This run uses the IHP SG13G2 PDK with a modified .lib file. The gates' delay, capacitance and power values were changed, so the results differ from those of the original IHP SG13G2. The other PDK files (.lef, .gds, wire RC) are unchanged.

[config.mk]
export PLATFORM = ihp-sg13g2
export DESIGN_NAME = instruction_cache
export DESIGN_NICKNAME = d
export VERILOG_FILES = /design/src/rtl/instruction_cache.sv
export SDC_FILE = /design/constraint.sdc
export NUM_CORES = 1
export LEC_CHECK = 0
export BUFFER_PORTS_ARGS = -buffer_cell sg13g2_buf_2
export CORE_ASPECT_RATIO = 1.4
export CORE_MARGIN = 20
export CORE_UTILIZATION = 50
export CTS_CLUSTER_SIZE = 4
export DETAILED_ROUTE_END_ITERATION = 7
export LIB_FILES = /design/modified/sg13g2_stdcell_typ_1p20V_25C.lib
export PLACE_DENSITY_LB_ADDON = 0.2
export SLEW_MARGIN = 20
export SYNTH_ARGS = -nofsm -noshare
export SYNTH_HDL_FRONTEND = slang
export SYNTH_SLANG_ARGS = --single-unit
[constraint.sdc]
create_clock -name CLK -period 1.1 [get_ports CLK]
set_input_delay 0 -clock CLK [delete_from_list [all_inputs] [get_ports CLK]]
set_output_delay 0 -clock CLK [all_outputs]
set_load 0.01 [all_outputs]
[src/rtl/instruction_cache.sv]
// Direct-mapped read-only instruction cache: 0-cycle hits, 16-byte block refill on miss.
// Optional hit/miss statistics counters enabled by defining ICACHE_STATS_EN.
module instruction_cache #(
    parameter int unsigned ADDR_W     = 10,
    parameter int unsigned INDEX_BITS = 3
) (
    input  logic              CLK,
    input  logic              RESET,
    input  logic [ADDR_W-1:0] ADDRESS,
    input  logic              READ,
    output logic [31:0]       READDATA,
    output logic              BUSYWAIT,
    output logic [ADDR_W-5:0] MEM_ADDRESS,
    output logic              MEM_READ,
    input  logic [127:0]      MEM_READDATA,
    input  logic              MEM_BUSYWAIT
`ifdef ICACHE_STATS_EN
    ,
    output logic [15:0]       HIT_COUNT,
    output logic [15:0]       MISS_COUNT
`endif
);

    localparam int unsigned LINES = 1 << INDEX_BITS;
    localparam int unsigned TAG_W = ADDR_W - INDEX_BITS - 4;
    localparam int unsigned BLK_W = ADDR_W - 4;

    typedef enum logic [1:0] {
        S_IDLE,
        S_FETCH,
        S_FILL
    } state_t;

    state_t state, state_nx;

    logic [LINES-1:0]      valid;
    logic [TAG_W-1:0]      tags [LINES];
    logic [127:0]          data [LINES];
    logic [BLK_W-1:0]      miss_blk;
    logic [127:0]          fill_buf;

    logic [TAG_W-1:0]      addr_tag;
    logic [INDEX_BITS-1:0] addr_idx;
    logic [1:0]            word_sel;
    logic [INDEX_BITS-1:0] fill_idx;
    logic [TAG_W-1:0]      fill_tag;
    logic                  hit_c;
    logic                  addr_unused;

    assign addr_tag    = ADDRESS[ADDR_W-1 -: TAG_W];
    assign addr_idx    = ADDRESS[INDEX_BITS+3:4];
    assign word_sel    = ADDRESS[3:2];
    assign addr_unused = ^ADDRESS[1:0];

    assign fill_idx    = miss_blk[INDEX_BITS-1:0];
    assign fill_tag    = miss_blk[BLK_W-1:INDEX_BITS];

    // valid gates the compare so uninitialised tags never reach the FSM
    assign hit_c       = READ & valid[addr_idx] & (tags[addr_idx] == addr_tag);
    assign READDATA    = data[addr_idx][{word_sel, 5'd0} +: 32];
    assign MEM_ADDRESS = miss_blk;

    always_ff @(posedge CLK) begin
        if (!RESET) begin
            state <= S_IDLE;
        end else begin
            state <= state_nx;
        end
    end

    always_comb begin
        state_nx = state;
        BUSYWAIT = 1'b0;
        MEM_READ = 1'b0;
        case (state)
            S_IDLE: begin
                if (READ && !hit_c) begin
                    BUSYWAIT = 1'b1;
                    state_nx = S_FETCH;
                end
            end
            S_FETCH: begin
                BUSYWAIT = 1'b1;
                MEM_READ = 1'b1;
                if (!MEM_BUSYWAIT) begin
                    state_nx = S_FILL;
                end
            end
            S_FILL: begin
                BUSYWAIT = 1'b1;
                state_nx = S_IDLE;
            end
            default: state_nx = S_IDLE;
        endcase
    end

    // Miss address is latched once so ADDRESS may wander during the refill
    always_ff @(posedge CLK) begin
        if (!RESET) begin
            valid    <= '0;
            miss_blk <= '0;
        end else begin
            if (state == S_IDLE && state_nx == S_FETCH) begin
                miss_blk <= ADDRESS[ADDR_W-1:4];
            end
            if (state == S_FILL) begin
                valid[fill_idx] <= 1'b1;
            end
        end
    end

    // Tag and data arrays carry no reset; an aborted fill leaves valid clear
    always_ff @(posedge CLK) begin
        if (state == S_FETCH && !MEM_BUSYWAIT) begin
            fill_buf <= MEM_READDATA;
        end
        if (state == S_FILL) begin
            data[fill_idx] <= fill_buf;
            tags[fill_idx] <= fill_tag;
        end
    end

`ifdef ICACHE_STATS_EN
    always_ff @(posedge CLK) begin
        if (!RESET) begin
            HIT_COUNT  <= '0;
            MISS_COUNT <= '0;
        end else begin
            if (state == S_IDLE && hit_c && HIT_COUNT != 16'hFFFF) begin
                HIT_COUNT <= HIT_COUNT + 16'd1;
            end
            if (state == S_IDLE && state_nx == S_FETCH && MISS_COUNT != 16'hFFFF) begin
                MISS_COUNT <= MISS_COUNT + 16'd1;
            end
        end
    end
`endif

endmodule

[ihp-sg13g2_excerpts/config.mk]
# Excerpt of ihp-sg13g2/config.mk
# A value set with ?= is a default, which the design's own settings replace.
export DONT_USE_CELLS += \
sg13g2_lgcp_1 \
sg13g2_sighold \
sg13g2_slgcp_1 \
sg13g2_dfrbp_2
export IO_PLACER_V ?= Metal2
export IO_PLACER_H ?= Metal3
export CORE_MARGIN ?= 17.5
export PLACE_DENSITY ?= 0.65
export MIN_ROUTING_LAYER    ?= Metal2
export MAX_ROUTING_LAYER    ?= Metal5
[ihp-sg13g2_excerpts/tech.lef]
# Excerpt of ihp-sg13g2/lef/sg13g2_tech.lef
LAYER Metal2
  TYPE ROUTING ;
  DIRECTION VERTICAL ;
  PITCH 0.48 ;
  WIDTH 0.20 ;
END Metal2
LAYER Metal3
  TYPE ROUTING ;
  DIRECTION HORIZONTAL ;
  PITCH 0.42 ;
  WIDTH 0.20 ;
END Metal3
LAYER Metal4
  TYPE ROUTING ;
  DIRECTION VERTICAL ;
  PITCH 0.48 ;
  WIDTH 0.20 ;
END Metal4
LAYER Metal5
  TYPE ROUTING ;
  DIRECTION HORIZONTAL ;
  PITCH 0.42 ;
  WIDTH 0.20 ;
END Metal5
# Excerpt of ihp-sg13g2/lef/sg13g2_stdcell.lef
SITE CoreSite
  CLASS CORE ;
  SIZE 0.48 BY 3.78 ;
END CoreSite
[ihp-sg13g2_excerpts/setRC.tcl]
# Excerpt of ihp-sg13g2/setRC.tcl
# Resistance in kohm and capacitance in pF, per um of wire. Final timing uses extracted values instead.
set_layer_rc -layer Metal2 -resistance 2.53519E-03 -capacitance 1.69121E-04
set_layer_rc -layer Metal3 -resistance 1.54329E-03 -capacitance 1.82832E-04
set_layer_rc -layer Metal4 -resistance 6.31424E-04 -capacitance 1.66454E-04
set_layer_rc -layer Metal5 -resistance 6.84051E-04 -capacitance 8.57431E-05
set_wire_rc -signal -resistance 2.07259E-03 -capacitance 1.73072E-04
set_wire_rc -clock -resistance 2.48603E-03 -capacitance 1.44812E-04
[ihp-sg13g2_excerpts/modified/cells.lib]
/* Modified .lib (not the original IHP SG13G2 values) */
/* An excerpt, not the whole library; the values are the modified ones that the flow read. Cells:
   for some kinds of gate, the type with the most instances after synthesis of the first run. Some
   cells of the worst setup path after synthesis of the first run are included. Delay tables are
   given for some arcs of that path, cut to the rows and columns near its slews and loads. Of an
   arc's conditions, only those that set its delay on the path are kept. The other tables are
   samples, cut to their first index points. Everything else is left out. */
/* /design/modified/sg13g2_stdcell_typ_1p20V_25C.lib (modified) */
library (sg13g2_stdcell_typ_1p20V_25C) {
  delay_model : table_lookup;
  capacitive_load_unit (1,pf);
  leakage_power_unit : "1pW";
  time_unit : "1ns";
  voltage_unit : "1V";
  input_threshold_pct_fall : 50;
  input_threshold_pct_rise : 50;
  nom_voltage : 1.2;
  output_threshold_pct_fall : 50;
  output_threshold_pct_rise : 50;
  slew_lower_threshold_pct_fall : 20;
  slew_lower_threshold_pct_rise : 20;
  slew_upper_threshold_pct_fall : 80;
  slew_upper_threshold_pct_rise : 80;
  power_lut_template (POWER_7x7ds1) {
    variable_1 : input_transition_time;
    variable_2 : total_output_net_capacitance;
  }
  lu_table_template (TIMING_DELAY_7x7ds1) {
    variable_1 : input_net_transition;
    variable_2 : total_output_net_capacitance;
  }
  power_lut_template (passive_POWER_7x1ds1) {
    variable_1 : input_transition_time;
  }
  cell (sg13g2_a21oi_1) {
    area : 9.072;
    cell_leakage_power : 87.0025;
    pin (Y) {
      direction : "output";
      function : "!((A1*A2)+B1)";
      max_capacitance : 0.3;
      timing () {
        related_pin : "A1";
        timing_sense : negative_unate;
        timing_type : combinational;
        cell_rise (TIMING_DELAY_7x7ds1) {
          index_1 ("0.0186, 0.0966");
          index_2 ("0.001, 0.0234");
          values ( \
            "0.0511321, 0.194786", \
            "0.0791861, 0.230167" \
          );
        }
      }
    }
    pin (A1) {
      direction : "input";
      capacitance : 0.00346601;
      rise_capacitance : 0.00343381;
      fall_capacitance : 0.00349821;
    }
    pin (A2) {
      direction : "input";
      capacitance : 0.00350691;
      rise_capacitance : 0.00356019;
      fall_capacitance : 0.00345363;
    }
    pin (B1) {
      direction : "input";
      capacitance : 0.00331003;
      rise_capacitance : 0.00339112;
      fall_capacitance : 0.00322896;
    }
  }
  cell (sg13g2_and2_1) {
    area : 9.072;
    cell_leakage_power : 94.9509;
    pin (X) {
      direction : "output";
      function : "(A*B)";
      max_capacitance : 0.3;
    }
    pin (A) {
      direction : "input";
      capacitance : 0.00251713;
      rise_capacitance : 0.00251893;
      fall_capacitance : 0.00251533;
    }
    pin (B) {
      direction : "input";
      capacitance : 0.00251076;
      rise_capacitance : 0.0025636;
      fall_capacitance : 0.00245791;
    }
  }
  cell (sg13g2_and3_2) {
    area : 12.7008;
    pin (X) {
      direction : "output";
      function : "(A*B*C)";
      max_capacitance : 0.6;
      timing () {
        related_pin : "B";
        timing_sense : positive_unate;
        timing_type : combinational;
        cell_rise (TIMING_DELAY_7x7ds1) {
          index_1 ("0.0186, 0.0966");
          index_2 ("0.001, 0.0468");
          values ( \
            "0.10293, 0.178537", \
            "0.130546, 0.206491" \
          );
        }
      }
    }
    pin (A) {
      direction : "input";
      capacitance : 0.00252892;
      rise_capacitance : 0.00252522;
      fall_capacitance : 0.00253261;
    }
    pin (B) {
      direction : "input";
      capacitance : 0.00249872;
      rise_capacitance : 0.00254512;
      fall_capacitance : 0.00245232;
    }
    pin (C) {
      direction : "input";
      capacitance : 0.00250256;
      rise_capacitance : 0.0025601;
      fall_capacitance : 0.00244502;
    }
  }
  cell (sg13g2_buf_1) {
    area : 7.2576;
    cell_leakage_power : 51.849;
    pin (X) {
      direction : "output";
      function : "A";
      max_capacitance : 0.3;
      internal_power () {
        related_pin : "A";
        rise_power (POWER_7x7ds1) {
          index_1 ("0.0186, 0.0966, 0.174");
          index_2 ("0.001, 0.0234");
          values ( \
            "0.00394295, 0.00422585", \
            "0.0037557, 0.00398759", \
            "0.00378192, 0.00395202" \
          );
        }
      }
    }
    pin (A) {
      direction : "input";
      capacitance : 0.00244446;
      rise_capacitance : 0.00247615;
      fall_capacitance : 0.00241277;
    }
  }
  cell (sg13g2_buf_16) {
    area : 45.36;
    pin (X) {
      direction : "output";
      function : "A";
      max_capacitance : 4.8;
      timing () {
        related_pin : "A";
        timing_sense : positive_unate;
        timing_type : combinational;
        cell_rise (TIMING_DELAY_7x7ds1) {
          index_1 ("0.0186, 0.0966");
          index_2 ("0.001, 0.3744, 0.624");
          values ( \
            "0.0610069, 0.141637, 0.189663", \
            "0.102035, 0.183966, 0.231891" \
          );
        }
      }
    }
    pin (A) {
      direction : "input";
      capacitance : 0.0184139;
      rise_capacitance : 0.0187227;
      fall_capacitance : 0.0181051;
    }
  }
  cell (sg13g2_dfrbpq_1) {
    area : 48.9888;
    cell_leakage_power : 229.732;
    pin (Q) {
      direction : "output";
      function : "IQ";
      max_capacitance : 0.3;
      timing () {
        related_pin : "CLK";
        timing_sense : non_unate;
        timing_type : rising_edge;
        cell_rise (TIMING_DELAY_7x7ds1) {
          index_1 ("0.0186, 0.0966, 0.174");
          index_2 ("0.001, 0.0234");
          values ( \
            "0.12505, 0.177245", \
            "0.155106, 0.207762", \
            "0.175642, 0.2282" \
          );
        }
      }
    }
    pin (CLK) {
      direction : "input";
      capacitance : 0.00238192;
      rise_capacitance : 0.00255364;
      fall_capacitance : 0.00218159;
      internal_power () {
        rise_power (passive_POWER_7x1ds1) {
          index_1 ("0.0186, 0.0966, 0.174");
          values ( \
            "0.00916884, 0.00884821, 0.00887013" \
          );
        }
      }
    }
    pin (D) {
      direction : "input";
      capacitance : 0.00122087;
      rise_capacitance : 0.0012122;
      fall_capacitance : 0.00122956;
    }
    pin (RESET_B) {
      direction : "input";
      capacitance : 0.00437453;
      rise_capacitance : 0.00438307;
      fall_capacitance : 0.00436741;
    }
    ff (IQ,IQN) {
      clear : "RESET_B'";
      clocked_on : "CLK";
      next_state : "D";
    }
  }
  cell (sg13g2_inv_1) {
    area : 5.4432;
    cell_leakage_power : 25.8313;
    pin (Y) {
      direction : "output";
      function : "!(A)";
      max_capacitance : 0.3;
      timing () {
        related_pin : "A";
        timing_sense : negative_unate;
        timing_type : combinational;
        cell_rise (TIMING_DELAY_7x7ds1) {
          index_1 ("0.0186, 0.0966, 0.174");
          index_2 ("0.001, 0.0234, 0.039");
          values ( \
            "0.0195365, 0.0806521, 0.12173", \
            "0.0378417, 0.12101, 0.163725", \
            "0.0469863, 0.152978, 0.200675" \
          );
        }
      }
    }
    pin (A) {
      direction : "input";
      capacitance : 0.00318287;
      rise_capacitance : 0.00324031;
      fall_capacitance : 0.00312544;
    }
  }
  cell (sg13g2_mux2_1) {
    area : 18.144;
    cell_leakage_power : 113.316;
    pin (X) {
      direction : "output";
      function : "(!S*A0)+(S*A1)";
      max_capacitance : 0.3;
      timing () {
        related_pin : "S";
        timing_sense : negative_unate;
        timing_type : combinational;
        when : "(A0 * !A1)";
        cell_fall (TIMING_DELAY_7x7ds1) {
          index_1 ("0.0186, 0.0966, 0.174");
          index_2 ("0.001, 0.0234, 0.039");
          values ( \
            "0.126132, 0.186262, 0.219138", \
            "0.156513, 0.216577, 0.249564", \
            "0.175872, 0.235829, 0.268951" \
          );
        }
      }
      internal_power () {
        related_pin : "S";
        rise_power (POWER_7x7ds1) {
          index_1 ("0.0186, 0.0966");
          index_2 ("0.001, 0.0234, 0.039");
          values ( \
            "0.00571837, 0.00595814, 0.00597547", \
            "0.00566082, 0.00588844, 0.00592523" \
          );
        }
      }
    }
    pin (A0) {
      direction : "input";
      capacitance : 0.00294738;
      rise_capacitance : 0.00299239;
      fall_capacitance : 0.00290236;
    }
    pin (A1) {
      direction : "input";
      capacitance : 0.00305769;
      rise_capacitance : 0.00310251;
      fall_capacitance : 0.00301286;
    }
    pin (S) {
      direction : "input";
      capacitance : 0.00535333;
      rise_capacitance : 0.00540239;
      fall_capacitance : 0.00530427;
    }
  }
  cell (sg13g2_nand2b_1) {
    area : 9.072;
    cell_leakage_power : 55.3057;
    pin (Y) {
      direction : "output";
      function : "!(!A_N*B)";
      max_capacitance : 0.3;
    }
    pin (A_N) {
      direction : "input";
      capacitance : 0.00172648;
      rise_capacitance : 0.00174952;
      fall_capacitance : 0.00170344;
    }
    pin (B) {
      direction : "input";
      capacitance : 0.00232953;
      rise_capacitance : 0.00242066;
      fall_capacitance : 0.00223842;
    }
  }
  cell (sg13g2_nand4_1) {
    area : 10.8864;
    pin (Y) {
      direction : "output";
      function : "!(A*B*C*D)";
      max_capacitance : 0.3;
      timing () {
        related_pin : "D";
        timing_sense : negative_unate;
        timing_type : combinational;
        cell_rise (TIMING_DELAY_7x7ds1) {
          index_1 ("0.0186, 0.0966");
          index_2 ("0.001, 0.0234");
          values ( \
            "0.0211896, 0.0620719", \
            "0.0418987, 0.0892533" \
          );
        }
      }
    }
    pin (A) {
      direction : "input";
      capacitance : 0.00221069;
      rise_capacitance : 0.0022349;
      fall_capacitance : 0.00218648;
    }
    pin (B) {
      direction : "input";
      capacitance : 0.00231796;
      rise_capacitance : 0.00239237;
      fall_capacitance : 0.00224354;
    }
    pin (C) {
      direction : "input";
      capacitance : 0.00233238;
      rise_capacitance : 0.00241658;
      fall_capacitance : 0.00224818;
    }
    pin (D) {
      direction : "input";
      capacitance : 0.00230949;
      rise_capacitance : 0.00240338;
      fall_capacitance : 0.00221561;
    }
  }
  cell (sg13g2_nor2_1) {
    area : 7.2576;
    cell_leakage_power : 43.1202;
    pin (Y) {
      direction : "output";
      function : "!(A+B)";
      max_capacitance : 0.3;
      timing () {
        related_pin : "A";
        timing_sense : negative_unate;
        timing_type : combinational;
        cell_rise (TIMING_DELAY_7x7ds1) {
          index_1 ("0.0186, 0.0966, 0.174");
          index_2 ("0.001, 0.0234, 0.039");
          values ( \
            "0.0272661, 0.112396, 0.170752", \
            "0.0426469, 0.132626, 0.191179", \
            "0.0510042, 0.150277, 0.209577" \
          );
        }
      }
    }
    pin (A) {
      direction : "input";
      capacitance : 0.00237173;
      rise_capacitance : 0.0023495;
      fall_capacitance : 0.00239396;
    }
    pin (B) {
      direction : "input";
      capacitance : 0.00227687;
      rise_capacitance : 0.00233436;
      fall_capacitance : 0.00221937;
    }
  }
  cell (sg13g2_o21ai_1) {
    area : 9.072;
    cell_leakage_power : 92.4472;
    pin (Y) {
      direction : "output";
      function : "!((A1+A2)*B1)";
      max_capacitance : 0.3;
      timing () {
        related_pin : "A1";
        timing_sense : negative_unate;
        timing_type : combinational;
        cell_rise (TIMING_DELAY_7x7ds1) {
          index_1 ("0.0186, 0.0966");
          index_2 ("0.001, 0.0234, 0.039");
          values ( \
            "0.0501311, 0.16772, 0.248238", \
            "0.0715112, 0.192024, 0.272754" \
          );
        }
      }
    }
    pin (A1) {
      direction : "input";
      capacitance : 0.00360756;
      rise_capacitance : 0.00370667;
      fall_capacitance : 0.00350844;
    }
    pin (A2) {
      direction : "input";
      capacitance : 0.00357444;
      rise_capacitance : 0.00377447;
      fall_capacitance : 0.00337442;
    }
    pin (B1) {
      direction : "input";
      capacitance : 0.0034343;
      rise_capacitance : 0.00353059;
      fall_capacitance : 0.00333801;
    }
  }
  cell (sg13g2_or3_1) {
    area : 12.7008;
    cell_leakage_power : 95.0999;
    pin (X) {
      direction : "output";
      function : "(A+B+C)";
      max_capacitance : 0.3;
      timing () {
        related_pin : "A";
        timing_sense : positive_unate;
        timing_type : combinational;
        cell_rise (TIMING_DELAY_7x7ds1) {
          index_1 ("0.0186, 0.0966, 0.174");
          index_2 ("0.001, 0.0234");
          values ( \
            "0.0471262, 0.0965038", \
            "0.0769727, 0.126638", \
            "0.0972645, 0.147727" \
          );
        }
      }
    }
    pin (A) {
      direction : "input";
      capacitance : 0.0025164;
      rise_capacitance : 0.00252667;
      fall_capacitance : 0.00250615;
    }
    pin (B) {
      direction : "input";
      capacitance : 0.0024518;
      rise_capacitance : 0.00248745;
      fall_capacitance : 0.00241615;
    }
    pin (C) {
      direction : "input";
      capacitance : 0.00233099;
      rise_capacitance : 0.00242441;
      fall_capacitance : 0.00223758;
    }
  }
  cell (sg13g2_tiehi) {
    area : 7.2576;
    cell_leakage_power : 24.9684;
    pin (L_HI) {
      direction : "output";
      function : "1";
    }
  }
  cell (sg13g2_xnor2_1) {
    area : 14.5152;
    cell_leakage_power : 105.174;
    pin (Y) {
      direction : "output";
      function : "!(A^B)";
      max_capacitance : 0.3;
      timing () {
        related_pin : "B";
        timing_sense : positive_unate;
        timing_type : combinational;
        when : "A";
        cell_fall (TIMING_DELAY_7x7ds1) {
          index_1 ("0.0186, 0.0966");
          index_2 ("0.001, 0.0234");
          values ( \
            "0.0561131, 0.127288", \
            "0.0810872, 0.154144" \
          );
        }
      }
    }
    pin (A) {
      direction : "input";
      capacitance : 0.00584666;
      rise_capacitance : 0.00588118;
      fall_capacitance : 0.00581214;
    }
    pin (B) {
      direction : "input";
      capacitance : 0.00529184;
      rise_capacitance : 0.00531399;
      fall_capacitance : 0.00526969;
    }
  }
}
# results with the modified .lib
-- Word-level counts from Yosys, hierarchy flattened
Memories as Yosys holds them, arrays and structs flattened.
Cells that the tools add are included.
- input bits: 142
- word-level logic and storage cells: 37
- register bits after elaboration: 144
- memories: 2
- RAM bits: 1048
- memories (name ; words ; width ; read ports ; clocked after Yosys merged registers in ; write ports ; RTL line ; RTL):
    data ; 8 ; 128 ; 1 ; 0 ; 1 ; 38 ; logic [127:0] data [LINES];
    tags ; 8 ; 3 ; 1 ; 0 ; 1 ; 37 ; logic [TAG_W-1:0] tags [LINES];
- shifts and indexed selects: 1
- bitwise gates (word level): 3
- muxes and demuxes: 12
- reduce and logical (&&, ||, !) cells: 8
- order comparisons: 3
- eq/ne operators: 4
- operators by type and width (kind ; count):
    128-bit by 8-bit variable part select with 32-bit output ; 1
    3-bit by 4-bit < comparator with 1-bit output (second input constant) ; 2
    8-bit bitwise OR ; 1
    1-bit two-way mux ; 6
    2-bit by 1-bit == test with 1-bit output (second input constant) ; 2
    1-bit logical AND ; 4
    2-bit two-way mux ; 2
    2-bit one-hot mux with 2 select lines ; 1
    1-bit binary-select mux with 3-bit select ; 1
    1-bit demux with 3-bit select ; 1
    3-bit == test ; 1
    3-bit by 1-bit >= comparator with 1-bit output (second input constant) ; 1
    1-bit AND ; 2
    2-bit == test (second input constant) ; 1
    1-bit zero test ; 2
    2-bit zero test ; 1
    1-bit one-hot mux with 2 select lines ; 1
    2-bit OR reduction ; 1

-- Longest topological paths before layout
Gate-level depths: netlist of the first run.
- depth after elaboration: 10
- mapped depth: 9

-- Worst setup path after synthesis of the first run
No wires, ideal clock.
- path type: input port to flip-flop
- start point: input port ADDRESS[6]
- end point: register miss_blk[1] (netlist: MEM_ADDRESS[1])
- library setup time: 0.096 ns
- stages: 9
- setup slack: 0.119 ns
- arrival: 0.884 ns
- buffers on the path: 3
- cells stage by stage: buf_16 > buf_16 > mux2_1 > mux4_1 > xnor2_1 > nand4_1 > and3_2 > buf_8 > mux2_1
- word-level cells in the longest chain between the ends: 10
- elaborated cells between the ends (all ways): 12
- RTL lines (what ; RTL line ; RTL):
    from (decl) ; 9 ; input logic [ADDR_W-1:0] ADDRESS,
    parallel branches: the longest is 3 deep, another holds memory 8 x 3 bit ; -- ;
    1-bit AND * ; 59 ; assign hit_c = READ & valid[addr_idx] & (tags[addr_idx] == addr_tag);
    1-bit zero test * ; 77 ; if (READ && !hit_c) begin
    1-bit logical AND * ; 77 ;
    2-bit two-way mux * ; 77 ;
    2-bit one-hot mux with 2 select lines * ; 75 ; case (state)
    2-bit by 1-bit == test with 1-bit output * ; 103 ; if (state == S_IDLE && state_nx == S_FETCH) begin
    1-bit logical AND * ; 103 ;
    to (signal assigned) ; 104 ; miss_blk <= ADDRESS[ADDR_W-1:4];
    to (decl) ; 39 ; logic [BLK_W-1:0] miss_blk;
Mark *: on every way between the ends. The select of a mux whose other input is x is not followed.
A chain may end at the register's enable or synchronous reset.

-- Worst setup path after layout of the first run
- start point: memory tags[6][2] in the netlist's numbering
- end point: register state[0]
- word-level cells in the longest chain between the ends: 7
- RTL lines (what ; RTL line ; RTL):
    from (decl) ; 37 ;
    memory 8 x 3 bit ; -- ;
    3-bit == test ; 59 ;
    1-bit AND ; 59 ;
    1-bit zero test ; 77 ;
    1-bit logical AND ; 77 ;
    2-bit two-way mux ; 77 ;
    2-bit one-hot mux with 2 select lines ; 75 ;
    to (signal assigned) ; 67 ; state <= state_nx;
    to (decl) ; 34 ; state_t state, state_nx;
No other way between the ends.

-- The excerpt's cells in the synthesized netlist of the first run
- instances and area (cell type ; count ; area (um^2)):
    mux2_1 ; 1229 ; 22299.0
    dfrbpq_1 ; 1192 ; 58394.6
    buf_1 ; 147 ; 1066.9
    and2_1 ; 13 ; 117.9
    o21ai_1 ; 10 ; 90.7
    inv_1 ; 9 ; 49.0
    nor2_1 ; 8 ; 58.1
    nand2b_1 ; 4 ; 36.3
    xnor2_1 ; 3 ; 43.5
    a21oi_1 ; 3 ; 27.2
    buf_16 ; 2 ; 90.7
    and3_2 ; 1 ; 12.7
    or3_1 ; 1 ; 12.7
    nand4_1 ; 1 ; 10.9
    tiehi ; 1 ; 7.3
    other types (8) ; 541 ; 15807.1
    all cells ; 3165 ; 98124.6

-- Worst setup path after synthesis of the first run, arc by arc
No wires, ideal clock.
- path type: input port to flip-flop
- input arrival: 0.0000 ns
- arc by arc (cell type ; arc ; edges ; input slew (ns) ; load capacitance (pF) ; cell delay (ns)):
    buf_16 ; A -> X ; rise -> rise ; 0.0000 ; 0.0565 ; 0.0632
    buf_16 ; A -> X ; rise -> rise ; 0.0296 ; 0.0648 ; 0.0806
    mux2_1 ; S -> X ; rise -> fall ; 0.0332 ; 0.0029 ; 0.1368
    mux4_1 ; A1 -> X ; fall -> fall ; 0.0318 ; 0.0053 ; 0.1657
    xnor2_1 ; B -> Y ; fall -> fall ; 0.0414 ; 0.0022 ; 0.0673
    nand4_1 ; D -> Y ; fall -> rise ; 0.0280 ; 0.0049 ; 0.0310
    and3_2 ; B -> X ; rise -> rise ; 0.0287 ; 0.0094 ; 0.1204
    buf_8 ; A -> X ; rise -> rise ; 0.0392 ; 0.0349 ; 0.0863
    mux2_1 ; S -> X ; rise -> fall ; 0.0345 ; 0.0012 ; 0.1329
- arrival: 0.8842 ns
- required time: 1.0036 ns
- setup slack: 0.1194 ns

# results with the modified .lib
==> results by group, run 1 <==
Die
  • Initial Utilization: 50.7%
  • # rows: 137
  • Number of I/O pins: 182
  • Chip Width: 414 um
  • Core Region: 194000 sq um
  • # Taps: 0
  • Chip Height: 564 um
  • Die ar.: 234000 sq um

STA
  • Post-route minimum period: 1540 ps
  • Final WS setup: -444 ps
  • Final hold vios: 0
  • Fin Clk Skew: 33.1 ps
  • Slew Viols, Final: 0
  • Slew headroom: 86.5%
  • Final setup viols: 209
  • Period utilisation layout: 140%
  • Worst slew pin tran: 339 ps
  • Pins over their fanout limit: 2
  • RSZ-0062 raised after global routing: yes
  • Highest Clock Rate: 648 MHz

Detailed routing
  • Post-DR wirelength/cell: 35.7 um
  • First-pass DRT Iterations: 4
  • Vias/cell: 5.74
  • Routed Antenna Nets: 0
  • Wire length on Metal3: 82900 um
  • Final wirelength: 199000 um
  • Metal4 WL: 2380 um
  • Via count: 31949
  • DRC violations left: 0
  • Wl on Metal2: 113000 um
  • DRT iter0 DRCs: 1276

Clocking
  • CTS Buffer Depth: 4
  • CTS Buf Count: 379
  • Clk slew on worst S/H paths: 20 ps
  • H-tree levels: 6
  • Clock root buffer: buf_16
  • TritonCTS clock tree: built
  • Clock Latency Late Sink: 510 ps
  • Clock Sinks: 1192

Layout
  • Share of layout cells above drive strength 1: 20.2%
  • Layout Nets: 5688
  • Post-layout util: 73.3%
  • Non-Filler Instances: 5567
  • Area delta synth->final: 44.7%
  • Register area: 58500 sq um
  • FILL cells: 6770
  • Multi-input logic area: 35200 sq um

Critical path
  • Cells on worst reg2reg path: 16
  • Startpoint type of the worst setup path: flip-flop
  • Crit. End Element: flip-flop
  • Crit path arrival time: 1940 ps
  • Worst-path fanout max: 2
  • Slowest-stage cell, CP: mux4_1
  • Top delay family on crit path: buffers and inverters
  • CP Class: flip-flop to flip-flop
  • Worst path required time: 1500 ps
  • Worst Path Buf+Inv: 10
  • Cell mode on critical path: buf_1
  • Max incr delay on CP: 190 ps
  • CP Depth: 16
  • Worst-path cell chain: mux2_1 -> mux4_1 -> xnor2_1 -> nand4_1 -> buf_1 -> buf_1 -> buf_1 -> buf_1 -> buf_1 -> buf_2 -> buf_1 -> buf_1 -> buf_1 -> buf_1 -> nand3_1 -> a21oi_2

Synth
  • Top FF cell, synth: dfrbpq_1
  • Yosys reg bits: 1192
  • Synth top area share: 59.5%
  • Count leader, synth: mux2_1
  • Cell taking the most area after synthesis: dfrbpq_1
  • Post-Syn Instances: 3165
  • Synthesis Warnings: 1
  • Top post-synthesis cells by count: mux2_1 (1229), dfrbpq_1 (1192), mux4_1 (323)
  • Seq/Total Area, Yosys: 59.5%
  • Synthesized area: 98100 sq um
  • Syn Area/Cell: 31.0 sq um
  • Largest cells by area after synthesis: dfrbpq_1 (60%), mux2_1 (23%), mux4_1 (13%)
  • Cell variety after synth: 23

Pwr
  • LEAKAGE: 2180 nW
  • Peak supply drop: 0.0243 V
  • Power per standard cell area: 860 nW/um^2

Place
  • Port-buffer cells: 179
  • Routability cong.: 0.505
  • Cells after DPL: 4757
  • DPL Wire Length: 139000 um

Job
  • Max cap viols: 0

Global route
  • Metal2 Usage GRT: 26.9%
  • Grt Metal4 use: 0.0710%
  • Largest net degree at the start of global routing: 17
  • Metal3 usage: 16.5%
  • Most Crowded Layer GR: Metal2
  • Vias in the first global route: 34855
  • Grt total ovfl: 0
  • Overall global routing resource usage: 10.6%
  • Initial antenna violation count: 4
  • First-pass GRT wire length: 285000 um

Worst hold path
  • Hold Path Stages: 3
  • Hold crit path type: input pin to flip-flop

Status
  • Status: finished with violations
  • Failing checks: fanout limit, setup timing
==> stage by stage <==
stage                     area (sq um)  hold WS (ps)  worst slack (ps)  power, mW  TNS (ps)
final                           142000          95.8              -444        122    -13300
after detailed placement        114000           175              -597       66.6    -32940
after floorplan                 107000          88.9               119       62.6         0
after CTS                       138000         0.340              -488        122    -22940
after global placement          114000           173              -338       66.4    -26720
after global routing            142000          4.40              -581        126    -94220
==> per-layer routing <==
layer | up-vias | share of wire [%]
Metal1 | 16748 | -
Metal2 | 14918 | 57
Metal3 | 283 | 42
Metal4 | 0 | 1.2
Metal5 | - | 0
==> worst reg2reg max path, stage by stage, from the launching register on <==
cell	delay (ps)
dfrbpq_1	150
mux2_1	110
mux4_1	190
xnor2_1	60
nand4_1	100
buf_1	100
buf_1	70
buf_1	80
buf_1	80
buf_1	70
buf_2	70
buf_1	70
buf_1	70
buf_1	70
buf_1	70
nand3_1	30
a21oi_2	50
==> final cells by class <==
class / instances / share of cell area, %
Sequential cell: 1192 / 41.2
Multi-Input combinational cell: 1607 / 24.8
Timing Repair Buffer: 1165 / 15.1
Clock buffer: 401 / 12.8
Tie cell: 1192 / 6.09
Inverter: 9 / 0.0345
Antenna cell: 1 / 0.00383
==> repair_timing <==
item                                   in CTS  in global routing
endpoints found under the hold margin     144                  4
setup buffers                              75                128
resized for setup                         178                247
hold buffers                              213                  4
setup endpoints to repair                 924                950
pin swaps                                   9                  6
==> registers in the layout, summed over array words and instances (netlist names) <==
name,flops
tags,24
fill_buf,128
state,2
MEM_ADDRESS,6
data,1024
valid,8
==> cells by family after synthesis <==
family / share of synthesized area [%]
muxes: 35.3
DFF: 59.5
buffers and inverters: 4.70
and+or+nand+nor: 0.348
AOI/OAI and AO/OA: 0.120
xor gates and xnor gates: 0.0444
other: 0.00740
==> final timing paths <==
kind,startpoint,endpoint,slack [ps]
max,tags[6][2],state[0],-440
min,MEM_READDATA[76],fill_buf[76],100
max reg2reg,tags[6][2],state[0],-440
min reg2reg,fill_buf[90],fill_buf[90],260
==> cells in the final DEF, fill, tap and decap left out, types with 6 or more instances in the layout <==
cell type | synthesis | routed
buf_16 | 2 | 601
buf_4 | 49 | 28
mux2_1 | 1229 | 1210
nor2_2 | 0 | 6
and2_1 | 13 | 13
dfrbpq_2 | 0 | 54
dlygate4sd3_1 | 0 | 217
dfrbpq_1 | 1192 | 1138
mux2_2 | 0 | 19
tiehi | 1 | 1192
buf_2 | 71 | 242
mux4_1 | 323 | 323
o21ai_1 | 10 | 10
inv_1 | 9 | 9
buf_1 | 147 | 313
buf_8 | 87 | 165
==> report_power, final <==
group | internal [mW] | total, mW | switching, mW
combinational | 4.42 | 9.78 | 5.36
clock | 36.4 | 55.0 | 18.6
sequential | 55.3 | 57.4 | 2.10
total | 96.1 | 122 | 26.0
Power figures use the tool's default switching activity.
==> inputs of run 2 (changes only) <==
--- a/config.mk
+++ b/config.mk
@@ -5,9 +5,9 @@
 export SDC_FILE = /design/constraint.sdc
 export NUM_CORES = 1
 export LEC_CHECK = 0
+export ABC_AREA = 1
 export BUFFER_PORTS_ARGS = -buffer_cell sg13g2_buf_2
 export CORE_ASPECT_RATIO = 1.4
-export CORE_MARGIN = 20
 export CORE_UTILIZATION = 50
 export CTS_CLUSTER_SIZE = 4
 export DETAILED_ROUTE_END_ITERATION = 7
# results with the modified .lib
==> results by group, run 2 <==
Status
  • Status: finished with violations
  • Failing checks: fanout limit, setup timing

Layout
  • Final Instance Area: 154000 sq um (+8.3%)
  • Commonest cells after routing, fill and taps aside: nand2_1 (1425), o21ai_1 (1249), tiehi (1192), dfrbpq_1 (1135), nand3_1 (657)
  • Area delta synth->final: 44.1%
  • Most flops, register: data
  • Commonest non-fill, non-tap cell in the layout: nand2_1
  • Share of layout cells above drive strength 1: 17.8% (-2.5 points)
  • Max FFs per register: 1024 (unchanged)
  • Antenna cells: 0 (-1)
  • Layout Nets: 9287 (+63%)
  • Post-layout util: 72.5% (-0.87 points)
  • Largest registers: data x1024, fill_buf x128, tags x24

Pwr
  • LEAKAGE: 2380 nW (+9.2%)
  • Power after layout: 130 mW (+6.1%)
  • Peak supply drop: 0.0271 V (+11%)
  • Power per standard cell area: 843 nW/um^2 (-2.0%)

STA
  • Slew Viols, Final: 0 (unchanged)
  • Period utilisation layout: 117% (-23 points)
  • RSZ-0062 raised after global routing: yes
  • Post-route minimum period: 1290 ps (-257 ps)
  • Final setup viols: 80 (-62%)
  • Final hold vios: 0 (unchanged)
  • Pins over their fanout limit: 1 (-1)
  • Worst slew pin tran: 362 ps (+22.9 ps)
  • Final hold slack: 90.3 ps (-5.51 ps)
  • Slew headroom: 85.6% (-0.91 points)
  • Fin Setup TNS: -3210 ps (+10080 ps)
  • Highest Clock Rate: 777 MHz (+20%)
  • Final WS setup: -187 ps (+257 ps)
  • Fin Clk Skew: 18.9 ps (-14.2 ps)

Critical path
  • CP Class: flip-flop to flip-flop
  • Crit. End Element: flip-flop
  • Top delay family on crit path: buffers and inverters
  • Worst Path Buf+Inv: 13 (+3)
  • Max incr delay on CP: 150 ps (-40 ps)
  • Slowest-stage cell, CP: dfrbpq_2
  • Worst-path cell chain: buf_1 -> buf_1 -> buf_1 -> buf_1 -> buf_1 -> buf_1 -> buf_1 -> buf_1 -> buf_1 -> buf_1 -> buf_1 -> buf_1 -> buf_1 -> nand2_1 -> o21ai_1
  • Startpoint type of the worst setup path: flip-flop
  • Crit path arrival time: 1680 ps (-260 ps)
  • Worst-path fanout max: 2 (unchanged)
  • Worst path required time: 1490 ps (about the same)
  • Cell mode on critical path: buf_1

Place
  • DPL Wire Length: 179000 um (+29%)
  • Routability cong.: 0.494 (-2.1%)
  • Port-buffer cells: 179 (unchanged)
  • Placed cell area: 121000 sq um (+6.0%)

Synth
  • Synthesized area: 107000 sq um (+8.7%)
  • Count leader, synth: nand2_1
  • Top post-synthesis cells by count: nand2_1 (1547), o21ai_1 (1249), dfrbpq_1 (1192)
  • Synth top area share: 54.7% (-4.8 points)
  • Cell variety after synth: 26 (+13%)
  • Post-synthesis simple-gate area fraction: 21.0% (+21 points)
  • Compound-gate portion of the synthesized area: 13.5% (+13 points)
  • XOR/XNOR share of the synthesized area: 0% (-0.044 points)
  • Largest cells by area after synthesis: dfrbpq_1 (55%), o21ai_1 (11%), nand2_1 (11%)
  • Yosys reg bits: 1192 (unchanged)
  • Multiplexer share of the synthesized area: 0% (-35 points)
  • Main combinational cell family by area after synthesis: simple AND/OR/NAND/NOR gates
  • Seq/Total Area, Yosys: 54.7% (-4.8 points)
  • Syn Area/Cell: 16.6 sq um (-47%)
  • Cell taking the most area after synthesis: dfrbpq_1
  • Top FF cell, synth: dfrbpq_1
  • Post-Syn Instances: 6433 (+100%)
  • Synthesis Warnings: 1 (unchanged)

Detailed routing
  • Metal4 WL: 16700 um (+600%)
  • DRC violations left: 0 (unchanged)
  • Wire length on Metal3: 102000 um (+23%)
  • First-pass DRT Iterations: 5 (+1)
  • Routed Antenna Nets: 0 (unchanged)
  • DRT iter0 DRCs: 3758 (+190%)
  • Wl on Metal2: 140000 um (+24%)
  • Via count: 53257 (+67%)
  • Final wirelength: 258000 um (+30%)
  • Post-DR wirelength/cell: 28.2 um (-21%)
  • Vias/cell: 5.81 (+1.3%)

Die
  • # rows: 144 (+5.1%)
  • Initial Utilization: 50.3% (-0.39 points)
  • # Taps: 0 (unchanged)
  • Number of I/O pins: 182 (unchanged)
  • Chip Height: 582 um (+3.1%)
  • Core Region: 212000 sq um (+9.6%)
  • Die ar.: 247000 sq um (+5.8%)
  • Chip Width: 425 um (+2.6%)

Global route
  • Metal2 Usage GRT: 33.6% (+6.7 points)
  • Most Crowded Layer GR: Metal2
  • First-pass GRT wire length: 376000 um (+32%)
  • Grt Metal4 use: 0.840% (+0.77 points)
  • Initial antenna violation count: 0 (-4)
  • Grt total ovfl: 0 (unchanged)
  • Metal3 usage: 18.5% (+2.0 points)
  • Largest net degree at the start of global routing: 17 (unchanged)
  • Vias in the first global route: 51045 (+46%)
  • Overall global routing resource usage: 12.8% (+2.2 points)

Clocking
  • Clk slew on worst S/H paths: 20 ps (about the same)
  • Clock Sinks: 1192 (unchanged)
  • CTS Buf Count: 379 (unchanged)
  • H-tree levels: 6 (unchanged)
  • Clock root buffer: buf_16
  • TritonCTS clock tree: built
  • Clock Latency Late Sink: 500 ps (about the same)
  • CTS Buffer Depth: 4 (unchanged)

Job
  • Max cap viols: 0 (unchanged)

Worst hold path
  • Hold crit path type: input pin to flip-flop
run 2: worst min-delay path: cells and delay by family:
kind            cells  cell delay, ps
compound gates      1              40
simple gates        1              20
buf+inv             2             460
run 2: metal layers:
metal,share of wire [%],vias up
Metal1,-,26571
Metal2,54,24732
Metal3,39,1940
Metal4,6.5,14
Metal5,0.051,-
run 2: what timing repair did:
action                     in CTS  in global routing
hold endpoints to repair      144                  1
setup buffers                  43                 88
setup endpoints to repair     700                905
pin swaps                     100                 55
gates cloned                    0                  0
hold buffers                  263                  1
resized for setup             441                604
run 2: cells by family (layout without fill, tap and decap cells):
group           Yosys count  count (layout)
compound gates         1588            1588
buf+inv                 840            2381
flops                  1192            1192
other cells               1            1192
simple gates           2812            2812
run 2: final cells by class:
type                    instances  area, sq um
fillers                      8746        58400
tie cells                    1192         8650
flip-flops and latches       1192        58500
multi-input cells            4400        37700
repair buffers               1646        28700
inverters                     334         1980
clock buffers                 401        18200
run 2: path summary, 6_finish.rpt:
kind | depth (start not counted) | end | start | slack (ps)
max | 15 | data[4][39] | data[4][39] | -190
min | 4 | fill_buf[19] | MEM_READDATA[19] | 90
max reg2reg | 15 | data[4][39] | data[4][39] | -190
min reg2reg | 2 | data[7][75] | data[7][75] | 210
run 2: power breakdown:
group,switching [mW],total [mW],internal [mW]
registers,2.48,60.3,57.8
clock network,18.9,55.3,36.4
logic,8.89,14.0,5.10
run 2: metrics by stage:
stage / instances / setup slack (ps)
floorplan: 7624 / 250
global placement: 8381 / -184
detailed placement: 8385 / -227
CTS: 9083 / -266
global route: 9165 / -319
finish: 9165 / -187
==> inputs of run 3 (changes only) <==
==> constraint.sdc (replaced) <==
create_clock -name CLK -period 1.32 [get_ports CLK]
set_input_delay 0 -clock CLK [delete_from_list [all_inputs] [get_ports CLK]]
set_output_delay 0 -clock CLK [all_outputs]
set_load 0.01 [all_outputs]
# results with the modified .lib
==> results by group, run 3 (synthesis results as in run 2) <==
Status
  • Status: finished with violations
  • Failing checks: fanout limit, setup timing

Clocking
  • Clock Latency Late Sink: 500 ps (about the same)
  • H-tree levels: 6 (unchanged)
  • Clock root buffer: buf_16
  • CTS Buf Count: 379 (unchanged)
  • CTS Buffer Depth: 4 (unchanged)
  • Clock Sinks: 1192 (unchanged)
  • Clk slew on worst S/H paths: 20 ps (about the same)
  • TritonCTS clock tree: built

Detailed routing
  • Vias/cell: 5.67 (-2.5%)
  • Wire length on Metal3: 98000 um (-3.6%)
  • Via count: 51106 (-4.0%)
  • Wl on Metal2: 132000 um (-5.4%)
  • Final wirelength: 241000 um (-6.7%)
  • DRC violations left: 0 (unchanged)
  • DRT iter0 DRCs: 2920 (-22%)
  • Metal4 WL: 10800 um (-36%)
  • Post-DR wirelength/cell: 26.7 um (-5.2%)
  • Highest metal used: Metal5
  • Routed Antenna Nets: 0 (unchanged)
  • First-pass DRT Iterations: 5 (unchanged)

Place
  • Port-buffer cells: 179 (unchanged)
  • Setup slack after placement: -222 ps (+4.69 ps)
  • DPL Wire Length: 175000 um (-2.3%)
  • Routability cong.: 0.496 (+0.34%)
  • Placed cell area: 118000 sq um (-2.3%)

Global route
  • First-pass GRT wire length: 361000 um (-3.9%)
  • Overall global routing resource usage: 12.3% (-0.54 points)
  • Vias in the first global route: 49932 (-2.2%)
  • Initial antenna violation count: 0 (unchanged)
  • Largest net degree at the start of global routing: 17 (unchanged)
  • Grt total ovfl: 0 (unchanged)

Pwr
  • Sw Ratio: 23.0% (-0.37 points)
  • Internal: 82.4 mW (-17%)
  • Power per standard cell area: 755 nW/um^2 (-10%)
  • Peak supply drop: 0.0501 V (+85%)
  • Seq pwr share: 46.8% (+0.3 points)
  • Clk pwr share: 43.0% (+0.3 points)
  • Power after layout: 107 mW (-17%)
  • Comb pwr share: 10.2% (-0.6 points)
  • LEAKAGE: 2520 nW (+5.9%)
  • Psw: 24.6 mW (-19%)

Worst hold path
  • Hold crit path type: input pin to flip-flop
  • Hold Path Origin: MEM_READDATA[124]

Critical path
  • Crit. End Element: flip-flop
  • Worst setup path start: data[4][127]
  • Top delay family on crit path: buffers and inverters
  • R2R setup slack: -30 ps (+150 ps)
  • Startpoint type of the worst setup path: flip-flop
  • Worst path required time: 1710 ps (+220 ps)
  • Launching point of the worst reg2reg path: data[4][127]
  • Worst-path cell chain: buf_1 -> buf_1 -> buf_1 -> buf_1 -> buf_1 -> buf_1 -> buf_1 -> buf_1 -> buf_1 -> buf_1 -> buf_1 -> buf_1 -> buf_1 -> nand2_1 -> o21ai_1
  • Crit path arrival time: 1740 ps (+60 ps)
  • Worst-path fanout max: 2 (unchanged)
  • Cell mode on critical path: buf_1
  • Worst Path Buf+Inv: 13 (unchanged)
  • CP Class: flip-flop to flip-flop
  • Max incr delay on CP: 160 ps (about the same)
  • Slowest-stage cell, CP: dfrbpq_2

Job
  • Max cap viols: 0 (unchanged)

Die
  • Chip Width: 425 um (unchanged)
  • Initial Utilization: 50.3% (unchanged)
  • Chip Height: 582 um (unchanged)
  • # Taps: 0 (unchanged)
  • Die ar.: 247000 sq um (unchanged)
  • # rows: 144 (unchanged)
  • Core Region: 212000 sq um (unchanged)
  • Number of I/O pins: 182 (unchanged)

Layout
  • Layout Nets: 9138 (-1.6%)
  • Commonest non-fill, non-tap cell in the layout: nand2_1
  • Area delta synth->final: 32.8%
  • Largest registers: data x1024, fill_buf x128, tags x24
  • Antenna cells: 0 (unchanged)
  • Most flops, register: data
  • Final Instance Area: 142000 sq um (-7.8%)
  • Commonest cells after routing, fill and taps aside: nand2_1 (1474), o21ai_1 (1249), tiehi (1192), dfrbpq_1 (1156), buf_1 (673)
  • Max FFs per register: 1024 (unchanged)
  • Share of layout cells above drive strength 1: 13.3% (-4.4 points)

STA
  • Fin Setup TNS: -33.1 ps (+3180 ps)
  • Pins over their fanout limit: 1 (unchanged)
  • RSZ-0062 raised after global routing: yes
  • Worst slew pin tran: 374 ps (+11.8 ps)
  • Highest Clock Rate: 739 MHz (-4.9%)
  • Fin Clk Skew: 20.8 ps (+1.83 ps)
  • Slew headroom: 85.1% (-0.47 points)
  • Final WS setup: -33.1 ps (+154 ps)
  • Slew Viols, Final: 0 (unchanged)
  • Final hold vios: 0 (unchanged)
  • Final hold slack: 94.8 ps (+4.50 ps)
  • Period utilisation layout: 103% (-14 points)
  • Final setup viols: 1 (-99%)
  • Post-route minimum period: 1350 ps (+66.2 ps)
-- run 3: changes by cell type in the layout (fill, tap and decap cells not counted), sizes merged --
cell / delta
buf: -142
dlygate4sd3: -7
-- run 3: worst paths after layout --
| kind | depth (start not counted) | end |
|---|---|---|
| min | 4 | fill_buf[124] |
| min reg2reg | 2 | tags[7][2] |
| max | 15 | data[4][127] |
| max reg2reg | 15 | data[4][127] |
-- run 3: cell type report --
type	instances	area, sq um
Tie cell	1192	8650
Sequential cell	1192	58500
Fill cell	10022	70400
Multi-Input combinational cell	4400	37500
Timing Repair Buffer	1497	17000
Inverter	334	1930
Clock buffer	401	18200
-- run 3: metrics by stage --
step | cells | utilization [%]
2_1_floorplan | 7624 | -
3_3_place_gp | 8306 | 55.5
3_5_place_dp | 8319 | 55.5
4_1_cts | 8976 | 66.3
5_1_grt | 9016 | 66.8
6_report | 9016 | 66.8
-- run 3: timing repair --
item	in CTS	in global routing
hold buffers	257	0
pin swaps	29	70
gates resized for setup	94	172
setup buffers	3	41
endpoints found under the setup margin	57	80
hold endpoints to repair	144	0
-- run 3: power groups by stage --
stage	clock, mW	sequential, mW	combinational [mW]
4_1_cts	46.0	50.1	10.6
3_5_place_dp	0	50.3	9.99
5_1_grt	47.8	50.5	12.4
3_3_place_gp	0	50.2	9.68
6_report	46.0	50.1	10.9
2_1_floorplan	0	49.6	6.83
-- run 3: worst register-to-register path, stage by stage, from the launching register on --
cell and delay [ps]:
dfrbpq_2 160, buf_1 80, buf_1 90, buf_1 90, buf_1 70, buf_1 80
buf_1 80, buf_1 80, buf_1 70, buf_1 60, buf_1 80, buf_1 90
buf_1 80, buf_1 70, nand2_1 40, o21ai_1 40
-- run 3: metal layers --
metal	up-vias	global-route usage, %
Metal4	2	0.445
Metal1	26252	-
Metal2	23389	31.8
Metal5	-	0
Metal3	1463	18.3
